==> src/rtl/hnoc_pkg.sv <==
`default_nettype none
//============================================================================
// Module   : hnoc_pkg
// Purpose  : Shared HNoC definitions: default flit/address widths, the
//            destination-field extractor and the address range test used by
//            HLeaf switch output ports.
// Ports    : none (package)
// Revision : 1.0 - initial release
//============================================================================
package hnoc_pkg;

    localparam int c_HNOC_DATA_WIDTH = 35;
    localparam int c_HNOC_ADDR_WIDTH = 3;

    // Destination address occupies the top bits of the flit.
    function automatic logic [c_HNOC_ADDR_WIDTH-1:0] flit_addr(
        input logic [c_HNOC_DATA_WIDTH-1:0] flit
    );
        return flit[c_HNOC_DATA_WIDTH-1 -: c_HNOC_ADDR_WIDTH];
    endfunction

    // Inclusive range test; integer arguments let callers with any address
    // width share it.
    function automatic logic in_range(
        input int unsigned addr,
        input int unsigned lo,
        input int unsigned hi
    );
        return (addr >= lo) && (addr <= hi);
    endfunction

endpackage
`default_nettype wire

==> src/rtl/hnoc_rr_arbiter.sv <==
`default_nettype none
//============================================================================
// Module   : hnoc_rr_arbiter
// Purpose  : Combinational round-robin arbiter. Picks the lowest requesting
//            index at or above i_ptr, wrapping modulo NUM_IN.
// Ports    : i_req       - request vector
//            i_ptr       - round-robin start index
//            o_grant     - one-hot grant (zero when nothing requests)
//            o_grant_idx - binary index of the granted request
//            o_any_grant - at least one request present
// Revision : 1.0 - initial release
//============================================================================
module hnoc_rr_arbiter #(
    parameter int NUM_IN = 4,
    parameter int IDX_W  = $clog2(NUM_IN)
) (
    input  wire logic [NUM_IN-1:0] i_req,
    input  wire logic [IDX_W-1:0]  i_ptr,
    output logic      [NUM_IN-1:0] o_grant,
    output logic      [IDX_W-1:0]  o_grant_idx,
    output logic                   o_any_grant
);

    logic [2*NUM_IN-1:0] w_req_dbl;
    logic [2*NUM_IN-1:0] w_mask;
    logic [2*NUM_IN-1:0] w_masked;

    // Lower copy is masked below the pointer; the unmasked upper copy
    // supplies the wrapped-around candidates, so one lowest-bit search covers
    // the whole circular order.
    assign w_req_dbl = {i_req, i_req};
    assign w_mask    = ~(({{(2*NUM_IN-1){1'b0}}, 1'b1} << i_ptr) - 1'b1);
    assign w_masked  = w_req_dbl & w_mask;

    // Descending scan: the last hit written is the lowest set bit.
    always_comb begin
        o_any_grant = 1'b0;
        o_grant_idx = '0;
        for (int i = 2*NUM_IN-1; i >= 0; i--) begin
            if (w_masked[i]) begin
                o_any_grant = 1'b1;
                o_grant_idx = (i >= NUM_IN) ? IDX_W'(i - NUM_IN) : IDX_W'(i);
            end
        end
    end

    assign o_grant = o_any_grant ? (NUM_IN'(1) << o_grant_idx) : '0;

endmodule
`default_nettype wire

==> src/rtl/hnoc_port_arbiter.sv <==
`default_nettype none
//============================================================================
// Module   : hnoc_port_arbiter
// Purpose  : Shares one HNoC switch output link among NUM_IN input links.
//            Only flits whose destination lies in [DEST_MIN,DEST_MAX]
//            compete; the round-robin winner is captured in a one-entry
//            output register with a valid/ready handshake.
// Ports    : i_sclk        - clock
//            i_reset       - synchronous reset, active low
//            i_req_data    - input flits, input k at [k*DATA_WIDTH +: DATA_WIDTH]
//            i_req_valid   - per-input flit valid
//            o_req_ready   - per-input accept (one-hot or zero)
//            o_data        - registered output flit
//            o_data_valid  - output flit valid
//            i_data_ready  - downstream accept
//            o_grant_id    - input index that supplied o_data
// Revision : 1.0 - initial release
//============================================================================
module hnoc_port_arbiter
    import hnoc_pkg::*;
#(
    parameter int          DATA_WIDTH = c_HNOC_DATA_WIDTH,
    parameter int          ADDR_WIDTH = c_HNOC_ADDR_WIDTH,
    parameter int          NUM_IN     = 4,
    parameter int unsigned DEST_MIN   = 0,
    parameter int unsigned DEST_MAX   = 7
) (
    input  wire logic                         i_sclk,
    input  wire logic                         i_reset,
    input  wire logic [NUM_IN*DATA_WIDTH-1:0] i_req_data,
    input  wire logic [NUM_IN-1:0]            i_req_valid,
    output logic      [NUM_IN-1:0]            o_req_ready,
    output logic      [DATA_WIDTH-1:0]        o_data,
    output logic                              o_data_valid,
    input  wire logic                         i_data_ready,
    output logic      [$clog2(NUM_IN)-1:0]    o_grant_id
);

    localparam int c_IDX_W = $clog2(NUM_IN);

    logic [NUM_IN-1:0]     w_eligible;
    logic [NUM_IN-1:0]     w_grant;
    logic [c_IDX_W-1:0]    w_grant_idx;
    logic                  w_any_grant;
    logic                  w_can_load;
    logic                  w_xfer;
    logic [c_IDX_W-1:0]    w_ptr_next;
    logic [DATA_WIDTH-1:0] w_sel_data;

    logic [c_IDX_W-1:0]    r_rr_ptr;
    logic [DATA_WIDTH-1:0] r_data;
    logic                  r_data_valid;
    logic [c_IDX_W-1:0]    r_grant_id;

    for (genvar k = 0; k < NUM_IN; k++) begin : g_elig
        logic [ADDR_WIDTH-1:0] w_addr;
        assign w_addr        = i_req_data[k*DATA_WIDTH + DATA_WIDTH-1 -: ADDR_WIDTH];
        assign w_eligible[k] = i_req_valid[k] && in_range(32'(w_addr), DEST_MIN, DEST_MAX);
    end

    hnoc_rr_arbiter #(
        .NUM_IN (NUM_IN),
        .IDX_W  (c_IDX_W)
    ) u_rr_arbiter (
        .i_req       (w_eligible),
        .i_ptr       (r_rr_ptr),
        .o_grant     (w_grant),
        .o_grant_idx (w_grant_idx),
        .o_any_grant (w_any_grant)
    );

    // The output slot frees up in the same cycle the downstream accepts,
    // which is what gives back-to-back flits without a bubble.
    assign w_can_load  = !r_data_valid || i_data_ready;
    assign o_req_ready = (i_reset && w_can_load) ? w_grant : '0;
    assign w_xfer      = w_any_grant && (|o_req_ready);

    assign w_sel_data  = i_req_data[w_grant_idx*DATA_WIDTH +: DATA_WIDTH];
    assign w_ptr_next  = (w_grant_idx == c_IDX_W'(NUM_IN-1)) ? '0 : w_grant_idx + 1'b1;

    always_ff @(posedge i_sclk) begin
        if (!i_reset) begin
            r_data_valid <= 1'b0;
            r_data       <= '0;
            r_grant_id   <= '0;
            r_rr_ptr     <= '0;
        end else if (w_xfer) begin
            r_data_valid <= 1'b1;
            r_data       <= w_sel_data;
            r_grant_id   <= w_grant_idx;
            r_rr_ptr     <= w_ptr_next;
        end else if (i_data_ready) begin
            r_data_valid <= 1'b0;
        end
    end

    assign o_data       = r_data;
    assign o_data_valid = r_data_valid;
    assign o_grant_id   = r_grant_id;

endmodule
`default_nettype wire

==> config.mk <==
export PLATFORM = asap7
export DESIGN_NAME = hnoc_port_arbiter
export DESIGN_NICKNAME = d
export VERILOG_FILES = /design/src/rtl/hnoc_pkg.sv /design/src/rtl/hnoc_rr_arbiter.sv /design/src/rtl/hnoc_port_arbiter.sv
export SDC_FILE = /design/constraint.sdc
export NUM_CORES = 1
export LEC_CHECK = 0
export BUFFER_PORTS_ARGS = -buffer_cell BUFx4_ASAP7_75t_R
export CAP_MARGIN = 10
export CORE_AREA = 1.5 1.5 11 11.2
export CORNER = TC
export CTS_CLUSTER_DIAMETER = 15
export DETAILED_ROUTE_END_ITERATION = 16
export DIE_AREA = 0 0 12.5 12.7
export PLACE_DENSITY = 0.9
export SLEW_MARGIN = 10
export SYNTH_ARGS = -nofsm -noshare
export SYNTH_HDL_FRONTEND = slang
export SYNTH_SLANG_ARGS = --single-unit
==> constraint.sdc <==
# times in ps, capacitances in fF
create_clock -name i_sclk -period 520 [get_ports i_sclk]
set_input_delay 52 -clock i_sclk [delete_from_list [all_inputs] [get_ports i_sclk]]
set_output_delay 52 -clock i_sclk [all_outputs]
set_load 2 [all_outputs]
---- Yosys cells after proc, flatten, opt, wreduce, memory -nomap -nowiden ----
Index checks and enable logic that the tools add are counted.
operators by class
  multipliers ............................. 1
  reduce and logical (&&, ||, !) cells .... 6
  bitwise operators ....................... 2
  mux-type cells .......................... 21
  shift operators ......................... 3
  add/subtract/negate cells ............... 2
  equality and inequality tests ........... 1
operator list
  cell                                                                number
  140-bit by 9-bit variable part select with 35-bit output            1
  2-bit 2-to-1 mux                                                    9
  1-bit 2-to-1 mux                                                    10
  8-bit bitwise AND                                                   1
  2-bit by 6-bit multiplier with 8-bit output, second input constant  1
  4-bit 2-to-1 mux                                                    2
  8-bit NOT                                                           1
  1-bit by 2-bit << shifter with 8-bit output, first input constant   1
  8-bit by 1-bit subtractor with 8-bit output, second input constant  1
  4-bit OR reduction                                                  1
  1-bit by 2-bit << shifter with 4-bit output, first input constant   1
  2-bit by 1-bit adder with 2-bit output, second input constant       1
  2-bit == test, second input constant                                1
  1-bit logical AND                                                   2
  2-bit nonzero test                                                  1
  1-bit zero test                                                     1
  1-bit logical OR                                                    1
storage, ports and cells
  register bits after elaboration ......... 40
  input bits .............................. 147
  word-level logic and storage cells ...... 40
  output and inout port bits .............. 42

---- Depth between registers and ports, before layout ----
Gate-level depths: netlist of the first run.
  depth after elaboration ................. 18
  mapped depth ............................ 9
  mapped depth without buffers ............ 6

---- Cells and area by module ----
Synthesis of the first run repeated with hierarchy kept, for this count alone.
second synthesis, totals
  cell total of the unflattened synthesis .. 380
  area, all modules ....................... 59.472 um^2
modules (own cells, without submodules)
  module             cells an instance  sequential area each (um^2)  times used  area each (um^2)
  hnoc_port_arbiter  351                11.664                       1           56.191
  hnoc_rr_arbiter    29                 0.000                        1           3.280

---- Least setup slack after synthesis of the first run ----
No wires, ideal clock.
  path type ............................... flip-flop to flip-flop
  start point ............................. register r_rr_ptr[1]
  end point ............................... register r_data[22] (netlist: o_data[22])
  required time ........................... 502.0 ps
  cell stages (with the launch flop) ...... 8
  data arrival time ....................... 278.6 ps
  clock period less this slack ............ 296.5 ps
  path buffers ............................ 1
  setup slack ............................. 223.5 ps
  setup time .............................. 18.0 ps
  cells stage by stage .................... DFFHQNx1 > AND2x2 > AO21x2 > AOI221x1 > BUFx6f > OR3x1 > AND4x1 > OA21x2
on the way
  longest elaborated chain between the ends .. 17
  elaborated cells on any way between the ends .. 27
  those cells by class .................... add/sub: 1; mul: 1; shift: 3; mux: 18; bitwise: 2; reduce/logical: 2
ends and longest elaborated chain
  element                                                                               RTL line                 text
  from (decl)                                                                           hnoc_port_arbiter.sv:50  logic [c_IDX_W-1:0] r_rr_ptr;
  from (signal assigned)                                                                hnoc_port_arbiter.sv:91  r_rr_ptr <= w_ptr_next;
  1-bit by 2-bit << shifter with 8-bit output (*)                                       hnoc_rr_arbiter.sv:32    assign w_mask = ~(({{(2*NUM_IN-1){1'b0}}, 1'b1} << i_ptr) - 1'b1);
  8-bit by 1-bit subtractor with 8-bit output (*)                                       hnoc_rr_arbiter.sv:32
  8-bit NOT (*)                                                                         hnoc_rr_arbiter.sv:32
  8-bit bitwise AND (*)                                                                 hnoc_rr_arbiter.sv:33    assign w_masked = w_req_dbl & w_mask;
  branches (longest 13 deep; another with 2-bit by 6-bit multiplier with 8-bit output)  --
  to (signal assigned)                                                                  hnoc_port_arbiter.sv:89  r_data <= w_sel_data;
  to (decl)                                                                             hnoc_port_arbiter.sv:51  logic [DATA_WIDTH-1:0] r_data;
Every way passes the cells marked *.
A chain may end at the register's enable or synchronous reset.

---- Worst setup path in the final report of the first run ----
  start point ............................. register r_rr_ptr[1]
  end point ............................... output o_req_ready[1]
on the way
  longest elaborated chain between the ends .. 15
  elaborated cells on any way between the ends .. 23
  those cells by class .................... add/sub: 1; shift: 2; mux: 18; bitwise: 2
ends and longest elaborated chain
  element                                          RTL line                 text
  1-bit by 2-bit << shifter with 8-bit output (*)  hnoc_rr_arbiter.sv:32
  8-bit by 1-bit subtractor with 8-bit output (*)  hnoc_rr_arbiter.sv:32
  8-bit NOT (*)                                    hnoc_rr_arbiter.sv:32
  8-bit bitwise AND (*)                            hnoc_rr_arbiter.sv:33
  2-bit 2-to-1 mux (8 in a row)                    hnoc_rr_arbiter.sv:40    if (w_masked[i]) begin
  1-bit by 2-bit << shifter with 4-bit output      hnoc_rr_arbiter.sv:47    assign o_grant = o_any_grant ? (NUM_IN'(1) << o_grant_idx) : '0;
  4-bit 2-to-1 mux (*)                             hnoc_rr_arbiter.sv:47
  4-bit 2-to-1 mux (*)                             hnoc_port_arbiter.sv:75  assign o_req_ready = (i_reset && w_can_load) ? w_grant : '0;
  to (decl)                                        hnoc_port_arbiter.sv:32  output logic [NUM_IN-1:0] o_req_ready,
Mark *: on every way between the ends. The rest lies on a longest branch, timed or not.

==> results.md, run 1 <==
- Min Tclk post-route: 422 ps
- RR Startpoint: r_rr_ptr[1]
- Synthesized-area fraction occupied by adder cells: 0
- Remaining antenna violation count after routing: 0
- Routed len/inst: 2.13 um
- Sequential element share of the synthesized area: 0.260
- First-pass GRT wire length: 2050 um
- Ranking of synthesized cells by area: DFFHQNx1 (26%), AND2x2 (15%), OR3x1 (12%)
- Global Route Usage Sum: 0.0995
- Non-Filler Cell Area, Final: 63.6 um^2
- Chip Width: 12.5 um
- DR pass1 iterations: 4
- CTS Root Cell: BUFx2
- Share of the synthesized area in the top cell type: 0.260
- Vias per std cell: 6.97
- Num rows: 35
- CTS Sinks: 40
- Final WL: 1350 um
- NumNets Final: 709
- Register clock-pin slew on the reported worst setup and hold paths: 36 ps
- Initial Util: 0.502
- Mapped Area: 44.9 um^2
- Unique masters post-synth: 22
- Via count: 4411
- Maximum VDD drop: 1.58 mV
- WP depth: 5
- H-tree levels: 2
- Max frequency: 2370 MHz
- Die Y: 12.7 um
- CP delay by family, top: compound AO/OA/AOI/OAI gates
- Largest net degree at the start of global routing: 64
- Top-count cell post-synth: AND2x2
- Reg2reg end: o_data[1]
- Setup CP Type: flip-flop to output port
- Core box area: 89.3 um^2
- Area Overhead vs Synth: 41.9%
- Fin crit share: 0.811
- Leading area contributor after synthesis: DFFHQNx1
- Max_slew headroom: 0.202
- Post-synthesis compound-gate area fraction: 0.255
- Syn nets: 551
- 1st-iter DRT viols: 114
- Synthesis-stage register bit count: 40
- GP Congestion: 0.536
- Clock buffer depth: 2
- Critical Path Max Stage Delay: 80 ps
- Skew final: 5.17 ps
- Ys Warns: 1
- Post-CTS Setup Inserts: 0
- RSZ-0062 raised after global routing: false
- Max-cap violations: 0
- Avg Inst Size Synth: 0.111 um^2
- Leak: 59.1 nW
- Post-synth top flop: DFFHQNx1
- CTS tree: built
- Post-synthesis simple-gate area fraction: 0.367
- Vias in the first global route: 4275
- Critical Path End: o_req_ready[1]
- CP max FO: 27
- I/O Pins: 189
- PortBufs: 188
- Die ar.: 159 um^2
- CP Buf/Inv Count: 2
- Hold Buf Count CTS: 0
- Worst-Margin Slew: 255 ps
- Remaining routing DRC violations: 0
- Status: completed
- Final setup viols: 0
- Crit path DAT: 370 ps
- P per Cell Area: 5320 nW/um^2
- Area after DPL: 63.0 um^2
- Fin util: 0.713
- Share of cells above drive strength 1: 0.558
- Worst-Skew Late Latency: 53 ps
- Critical path startpoint category: flip-flop
- Crit path required time: 468 ps
- Flop2flop setup slack: 133 ps
- Post-DP HPWL: 1060 um
- Critical Path Sink Type: output port
- Crit path from: r_rr_ptr[1]
- Hold Fails Final Rpt: 0
- Slew Viols, Final: 0
- # resized after CTS: 0
- Crit-path cells: OA211x2 -> OAI21x1 -> BUFx3 -> AND3x1 -> BUFx4
- Num CTS Buffers: 5
- Hold WC Path Type: input port to flip-flop
- Post-synthesis async set-or-reset flop share: 0
- Main combinational cell family by area after synthesis: simple AND/OR/NAND/NOR gates
- FF-to-FF path depth: 6
- Setup TNS: 0 ps
- Post-synthesis xor/xnor area fraction: 0
- Antenna cells: 0
- Worst path slowest cell: DFFHQNx1
- Gr ovfl total: 0
- Cell count after synthesis: 404
- Commonest cells in the netlist: AND2x2 (76), OR3x1 (61), INVx1 (43), DFFHQNx1 (40), AO221x1 (35)
==> layout make-up <==
class,count,area [um^2]
timing repair buffer,191,19.4
fill,536,25.7
clock buffer,8,0.627
multi-input combinational,280,27.9
sequential,40,11.7
inverter,44,1.94
tap,70,2.04
==> cell usage in the layout, fill, tap and decap left out, types with 2 or more instances in the layout <==
cell type,n
AND3x1,11
AND2x2,76
BUFx2,7
DFFHQNx1,40
BUFx3,3
AOI21x1,2
BUFx4,188
AO21x2,2
AO21x1,18
OA211x2,3
AO221x1,34
OA21x2,32
OR3x1,61
INVx1,43
OR4x1,2
NAND2x1,2
OAI21x1,3
AND4x1,30
==> power breakdown <==
group / leakage (nW) / internal, mW / total, mW / switching (mW)
sequential: 9.08 / 0.110 / 0.115 / 0.00481
clock: 0.614 / 0.0171 / 0.0456 / 0.0285
combinational: 49.4 / 0.103 / 0.179 / 0.0755
==> how the worst min path moves through the flow <==
stage,startpoint,end,cells past startpoint
floorplan,i_data_ready,o_data_valid,2
global placement,o_grant_id[1],o_grant_id[1],2
detailed placement,o_grant_id[1],o_grant_id[1],2
CTS,i_data_ready,o_data_valid,3
global route,i_data_ready,o_data_valid,3
finish,i_data_ready,o_data_valid,3
==> metal layers <==
| layer | wire length, um | part of all wire | vias to the layer above | global-route usage |
|---|---|---|---|---|
| M1 | - | - | 1752 | - |
| M2 | 422 | 0.31 | 2176 | 0.192 |
| M3 | 603 | 0.45 | 356 | 0.192 |
| M4 | 159 | 0.12 | 127 | 0.0350 |
| M5 | 161 | 0.12 | 0 | 0.0710 |
| M6 | 0 | 0 | 0 | 0 |
| M7 | 0 | 0 | - | 0 |
==> state kept, by name (all words and copies together), names as in the netlist <==
| name | count |
|---|---|
| o_grant_id | 2 |
| o_data | 35 |
| o_data_valid | 1 |
| r_rr_ptr | 2 |
==> through the flow <==
step           instances  setup WS [ps]  hold WS (ps)  power [mW]
2_1_floorplan        404            223          69.0       0.245
3_3_place_gp         625            150          75.7       0.295
3_5_place_dp         625            145          75.9       0.298
4_1_cts              633           94.9          30.3       0.340
5_1_grt              633           84.2          28.6       0.350
6_report             633           98.1          32.4       0.339
==> tightest hold or removal path: cells and delay by family <==
| kind | cells | cell delay (ps) |
|---|---|---|
| AO/OA/AOI/OAI | 1 | 22 |
| buffers and inverters | 1 | 21 |
| AND/OR/NAND/NOR | 1 | 9 |
==> cells by family (layout without fill, tap and decap cells) <==
family / after synthesis / count (layout)
AO/OA/AOI/OAI: 97 / 97
buffers and inverters: 84 / 243
flip-flops: 40 / 40
AND/OR/NAND/NOR: 183 / 183
No activity file was read; power rests on OpenSTA's default activity.
==> run 2, diff against run 1 <==
Settings changed: ABC_AREA set to 1, CORE_AREA 1.5 1.5 11 11.2 to 1.5 1.5 12.5 12.7, DIE_AREA 0 0 12.5 12.7 to 0 0 14 14.2, PLACE_DENSITY 0.9 to 0.8.
Clock period 520 ps to 360 ps, I/O delays scaled along.
==> results.md, run 2 <==
- Max FFs per register: 35 (unchanged)
- Flop2flop setup slack: 66 ps (-66 ps)
- Area of the multi-input gates: 33.0 um^2 (+18%)
- Critical path startpoint category: flip-flop
- Clock buffer depth: 2 (unchanged)
- P per Cell Area: 8100 nW/um^2 (+52%)
- Critical Path Max Stage Delay: 69 ps (-11 ps)
- HP Start: i_data_ready
- Max_slew headroom: 0.561 (+0.359)
- PortBufs: 188 (unchanged)
- CTS tree: built
- Fin crit share: 0.956
- Hold Fails Final Rpt: 0 (unchanged)
- DR pass1 iterations: 3 (-1)
- Unique masters post-synth: 22 (unchanged)
- Post-synth top flop: DFFHQNx1
- Worst-Skew Late Latency: 57 ps (+4 ps)
- Num rows: 41 (+17%)
- Syn nets: 620 (+13%)
- Max frequency: 2910 MHz
- CTS Root Cell: BUFx4
- Maximum VDD drop: 3.73 mV (+140%)
- Slew Viols, Final: 0 (unchanged)
- Critical Path Sink Type: output port
- Final setup viols: 0 (unchanged)
- CTS Sinks: 40 (unchanged)
- Sequential element share of the synthesized area: 0.227 (-0.0331)
- Leak: 62.1 nW (+5.0%)
- CP max FO: 11 (-59%)
- RSZ-0062 raised after global routing: false
- Remaining antenna violation count after routing: 0 (unchanged)
- Top sig layer: M5
- Post-CTS Setup Inserts: 0 (unchanged)
- Leading area contributor after synthesis: OAI21x1
- Initial Util: 0.424 (-0.0787)
- Crit path required time: 324 ps (-144 ps)
- Crit path DAT: 308 ps (-62 ps)
- Largest net degree at the start of global routing: 47 (-27%)
- Setup TNS: 0 ps (unchanged)
- H-tree levels: 2 (unchanged)
- Register area: 11.7 um^2 (unchanged)
- Avg Inst Size Synth: 0.109 um^2 (-2.1%)
- Max-cap violations: 0 (unchanged)
- Worst-Margin Slew: 140 ps (-115 ps)
- Setup CP Type: flip-flop to output port
- Skew final: 3.36 ps (-1.82 ps)
- Worst hold margin: 13.0 ps (-19.4 ps)
- Commonest cells after routing, fill and taps aside: BUFx4 (193), OAI21x1 (105), INVx1 (75)
- I/O Pins: 189 (unchanged)
- Worst path most repeated cell: NOR2x1
- Area after DPL: 71.2 um^2 (+13%)
- M3 routed WL: 620 um (+2.8%)
- Cell count after synthesis: 473 (+17%)
- M2 WL: 455 um (+7.8%)
- Hold WC Path Type: input port to flip-flop
- Gr ovfl total: 0 (unchanged)
- Num CTS Buffers: 5 (unchanged)
- Area Overhead vs Synth: 40.0%
- Worst path slowest cell: DFFHQNx1
- Register clock-pin slew on the reported worst setup and hold paths: 24 ps (-12 ps)
- Mapped Area: 51.4 um^2 (+15%)
- Min Tclk post-route: 344 ps
- Share of cells above drive strength 1: 0.392 (-0.165)
- Die ar.: 199 um^2 (+25%)
- NumNets Final: 796 (+12%)
- First-pass GRT wire length: 2200 um (+7.3%)
- Hold Buf Count CTS: 0 (unchanged)
- Non-Filler Cell Area, Final: 72.0 um^2 (+13%)
- 1st-iter DRT viols: 55 (-52%)
- Status: completed
- RR Startpoint: r_rr_ptr[1]
- Commonest cells in the netlist: OAI21x1 (105), INVx1 (75), NAND2x1 (65), DFFHQNx1 (40), AND2x2 (32)
- # resized after CTS: 0 (unchanged)
- Fillers: 672 (+25%)
- Global Route Usage Sum: 0.0853 (-0.0143)
- Routed len/inst: 1.93 um (-9.4%)
- GP Congestion: 0.540 (+0.63%)
- Final WL: 1410 um (+4.8%)
- Synthesis-stage register bit count: 40 (unchanged)
- Fin util: 0.593 (-0.120)
- Crit-path cells: INVx2 -> NOR2x1 -> BUFx3 -> NOR2x1 -> NAND2x1 -> NOR2x1 -> BUFx4
- Post-synthesis async set-or-reset flop share: 0 (unchanged)
- Ys Warns: 1 (unchanged)
- Vias in the first global route: 4735 (+11%)
- Chip Width: 14 um (+12%)
- Core box area: 121 um^2 (+36%)
- Share of the synthesized area in the top cell type: 0.238 (-0.0218)
- Most common cell after layout, fill and taps aside: BUFx4
- Die Y: 14.2 um (+12%)
- Ranking of synthesized cells by area: OAI21x1 (24%), DFFHQNx1 (23%), NAND2x1 (11%)
- Via count: 4600 (+4.3%)
- Vias per std cell: 6.28 (-9.8%)
- Post-DP HPWL: 1160 um (+9.4%)
- DR WL M4: 145 um (-8.8%)
- Antenna cells: 0 (unchanged)
- Remaining routing DRC violations: 0 (unchanged)
- Crit path from: r_rr_ptr[1]
- Top-count cell post-synth: OAI21x1
[run 2: cell count changes in the layout (fill, tap and decap cells not counted), moves of 20 or more]
cell	previous run	this run
AND2x2	76	32
AND3x1	11	31
AND4x1	30	1
AO221x1	34	0
INVx1	43	75
NAND2x1	2	65
OA21x2	32	2
OAI21x1	3	105
OR3x1	61	30
[run 2: worst paths after layout]
kind                    endpoint  cells past startpoint
hold reg to reg        o_data[6]                      2
setup / recovery  o_req_ready[1]                      7
hold / removal      o_data_valid                      3
setup reg to reg      o_data[24]                      8
[run 2: critical path, delay by kind of cell, from the launching register on]
| kind | cells | cell delay (ps) |
|---|---|---|
| simple gates | 4 | 98 |
| flops | 1 | 69 |
| buf+inv | 3 | 83 |
[run 2: report_power, final]
part	internal (mW)	switching, mW	total (mW)
logic	0.154	0.172	0.325
clock network	0.0357	0.0434	0.0790
registers	0.166	0.0128	0.179
total	0.355	0.228	0.583
[run 2: logic make-up after synthesis]
kind of cell	after synthesis	share of synthesized area
simple gates	187	0.343
compound gates	134	0.299
buf+inv	112	0.130
flops	40	0.227
[run 2: final cells by class]
cell class | instances | share of cell area
flip-flops and latches | 40 | 0.162
inverters | 79 | 0.0488
clock buffers | 8 | 0.0107
repair buffers | 202 | 0.286
multi-input cells | 321 | 0.459
well taps | 82 | 0.0332
[run 2: metrics by stage]
step	setup WS, ps	total power [mW]	cells
floorplan	105	0.415	473
global placement	79.4	0.508	724
detailed placement	71.7	0.512	724
CTS	14.6	0.588	732
global route	1.53	0.606	732
finish	16.0	0.583	732
[run 2: layer usage]
metal	up-vias	global-route usage
M1	1867	-
M2	2281	0.167
M3	319	0.161
M4	133	0.0282
M5	0	0.0648
M6	0	0
M7	-	0
==> run 3, diff against run 2 <==
Settings changed: CORE_AREA 1.5 1.5 12.5 12.7 to 0.8 0.8 11.8 12, DIE_AREA 0 0 14 14.2 to 0 0 12.6 12.8.
==> results.md, run 3 (synthesis gave the netlist of run 2 again) <==
- Status: completed
- Remaining routing DRC violations: 0 (unchanged)
- Largest net degree at the start of global routing: 46 (-2.1%)
- Max FFs per register: 35 (unchanged)
- Worst-Margin Slew: 129 ps (-10.8 ps)
- Setup TNS: 0 ps (unchanged)
- Post-DP HPWL: 1050 um (-9.3%)
- Num rows: 41 (unchanged)
- Area Overhead vs Synth: 40.7%
- Most common cell after layout, fill and taps aside: BUFx4
- Setup CP Type: flip-flop to output port
- Routed len/inst: 1.76 um (-8.6%)
- Worst-Skew Late Latency: 56 ps (about the same)
- PortBufs: 188 (unchanged)
- Hold Fails Final Rpt: 0 (unchanged)
- 1st-iter DRT viols: 54 (-1.8%)
- Initial Util: 0.424 (unchanged)
- Worst path slowest cell: DFFHQNx1
- Die Y: 12.8 um (-9.9%)
- Skew final: 4.04 ps (+0.681 ps)
- Vias in the first global route: 4854 (+2.5%)
- GP Congestion: 0.568 (+5.2%)
- Critical Path Max Stage Delay: 68 ps (about the same)
- Fin cells: 733 (+0.14%)
- Crit-path cells: INVx2 -> NOR2x1 -> BUFx3 -> NOR2x1 -> NAND2x1 -> NOR2x1 -> BUFx4
- Hold WC Path Type: input port to flip-flop
- Slew Viols, Final: 0 (unchanged)
- Post-CTS Setup Inserts: 0 (unchanged)
- Die ar.: 161 um^2 (-19%)
- Max_slew headroom: 0.595 (+0.0339)
- RSZ-0062 raised after global routing: false
- Remaining antenna violation count after routing: 0 (unchanged)
- Share of cells above drive strength 1: 0.393 (+0.000933)
- I/O Pins: 189 (unchanged)
- Leak: 62.7 nW (+1.0%)
- Final WL: 1290 um (-8.5%)
- Crit path required time: 324 ps (about the same)
- CTS Sinks: 40 (unchanged)
- Vias per std cell: 6.35 (+1.1%)
- Min Tclk post-route: 344 ps (+0.339 ps)
- Final Power: 589 uW (+1.1%)
- CP max FO: 11 (unchanged)
- Fillers: 688 (+2.4%)
- Global Route Usage Sum: 0.0990 (+0.0138)
- Clock buffer depth: 2 (unchanged)
- Final setup viols: 0 (unchanged)
- Dpl ws: 69.0 ps (-2.70 ps)
- Maximum VDD drop: 3.50 mV (-6.4%)
- First-pass GRT wire length: 2140 um (-2.8%)
- Max-cap violations: 0 (unchanged)
- Critical Path Sink Type: output port
- Register clock-pin slew on the reported worst setup and hold paths: 24 ps (about the same)
- Fin crit share: 0.957 (about the same)
- # resized after CTS: 0 (unchanged)
- DR pass1 iterations: 2 (-1)
- Antenna cells: 0 (unchanged)
- Critical path startpoint category: flip-flop
- Core box area: 121 um^2 (unchanged)
- Commonest cells after routing, fill and taps aside: BUFx4 (193), OAI21x1 (105), INVx1 (75)
- Gr ovfl total: 0 (unchanged)
- Num CTS Buffers: 5 (unchanged)
- Final WS setup: 15.6 ps (-0.340 ps)
- CTS Root Cell: BUFx4
- Crit path DAT: 308 ps (about the same)
- CTS tree: built
- Max frequency: 2900 MHz (about the same)
- Chip Width: 12.6 um (-10%)
- Via count: 4658 (+1.3%)
- P per Cell Area: 8150 nW/um^2 (+0.58%)
- DP Cell Count: 726 (+0.28%)
- NumNets Final: 798 (+0.25%)
- H-tree levels: 2 (unchanged)
- Non-Filler Cell Area, Final: 72.3 um^2 (+0.51%)
- Worst path most repeated cell: NOR2x1
- Hold Buf Count CTS: 0 (unchanged)
- Area after DPL: 71.5 um^2 (+0.49%)
## run 3: cell types whose count changed in the layout (fill, tap and decap cells not counted)
cell | previous run | this run
BUFx6f | 3 | 6
BUFx2 | 2 | 1
BUFx10 | 0 | 1
BUFx3 | 11 | 10
BUFx4f | 1 | 0
## run 3: worst max-delay path: cells and delay by family (launching register included)
kind / cells / cell delay (ps)
buffers and inverters: 3 / 83
flip-flops: 1 / 68
AND/OR/NAND/NOR: 4 / 99
## run 3: cell type report
cell class	count	area, um^2	area share
Multi-Input combinational cell	321	33.0	0.457
Timing Repair Buffer	204	20.9	0.289
Sequential cell	40	11.7	0.161
Inverter	79	3.51	0.0486
Tap cell	82	2.39	0.0331
Clock buffer	7	0.787	0.0109
## run 3: worst paths after layout
check        slack, ps    startpoint              to  depth (start not counted)
min                 12  i_data_ready    o_data_valid                          3
min reg2reg         64    o_data[29]      o_data[29]                          2
max reg2reg         67   r_rr_ptr[1]      o_data[27]                          8
max                 16   r_rr_ptr[1]  o_req_ready[1]                          7
## run 3: per-layer routing
metal  wire [um]  GRT usage
M2           446      0.210
M3           608      0.195
M4           109     0.0255
M5           126     0.0546
M6             0          0
M7             0          0
## run 3: per-stage QoR
| step | util | hold WS (ps) |
|---|---|---|
| 2_1_floorplan | - | 51.1 |
| 3_3_place_gp | 0.590 | 64.0 |
| 3_5_place_dp | 0.590 | 64.0 |
| 4_1_cts | 0.596 | 11.3 |
| 5_1_grt | 0.596 | 9.59 |
| 6_report | 0.596 | 11.9 |
## run 3: power by group
group | switching [mW] | internal (mW) | total [mW]
clock network | 0.0428 | 0.0396 | 0.0823
logic | 0.172 | 0.156 | 0.329
registers | 0.0126 | 0.166 | 0.179
total | 0.227 | 0.362 | 0.589
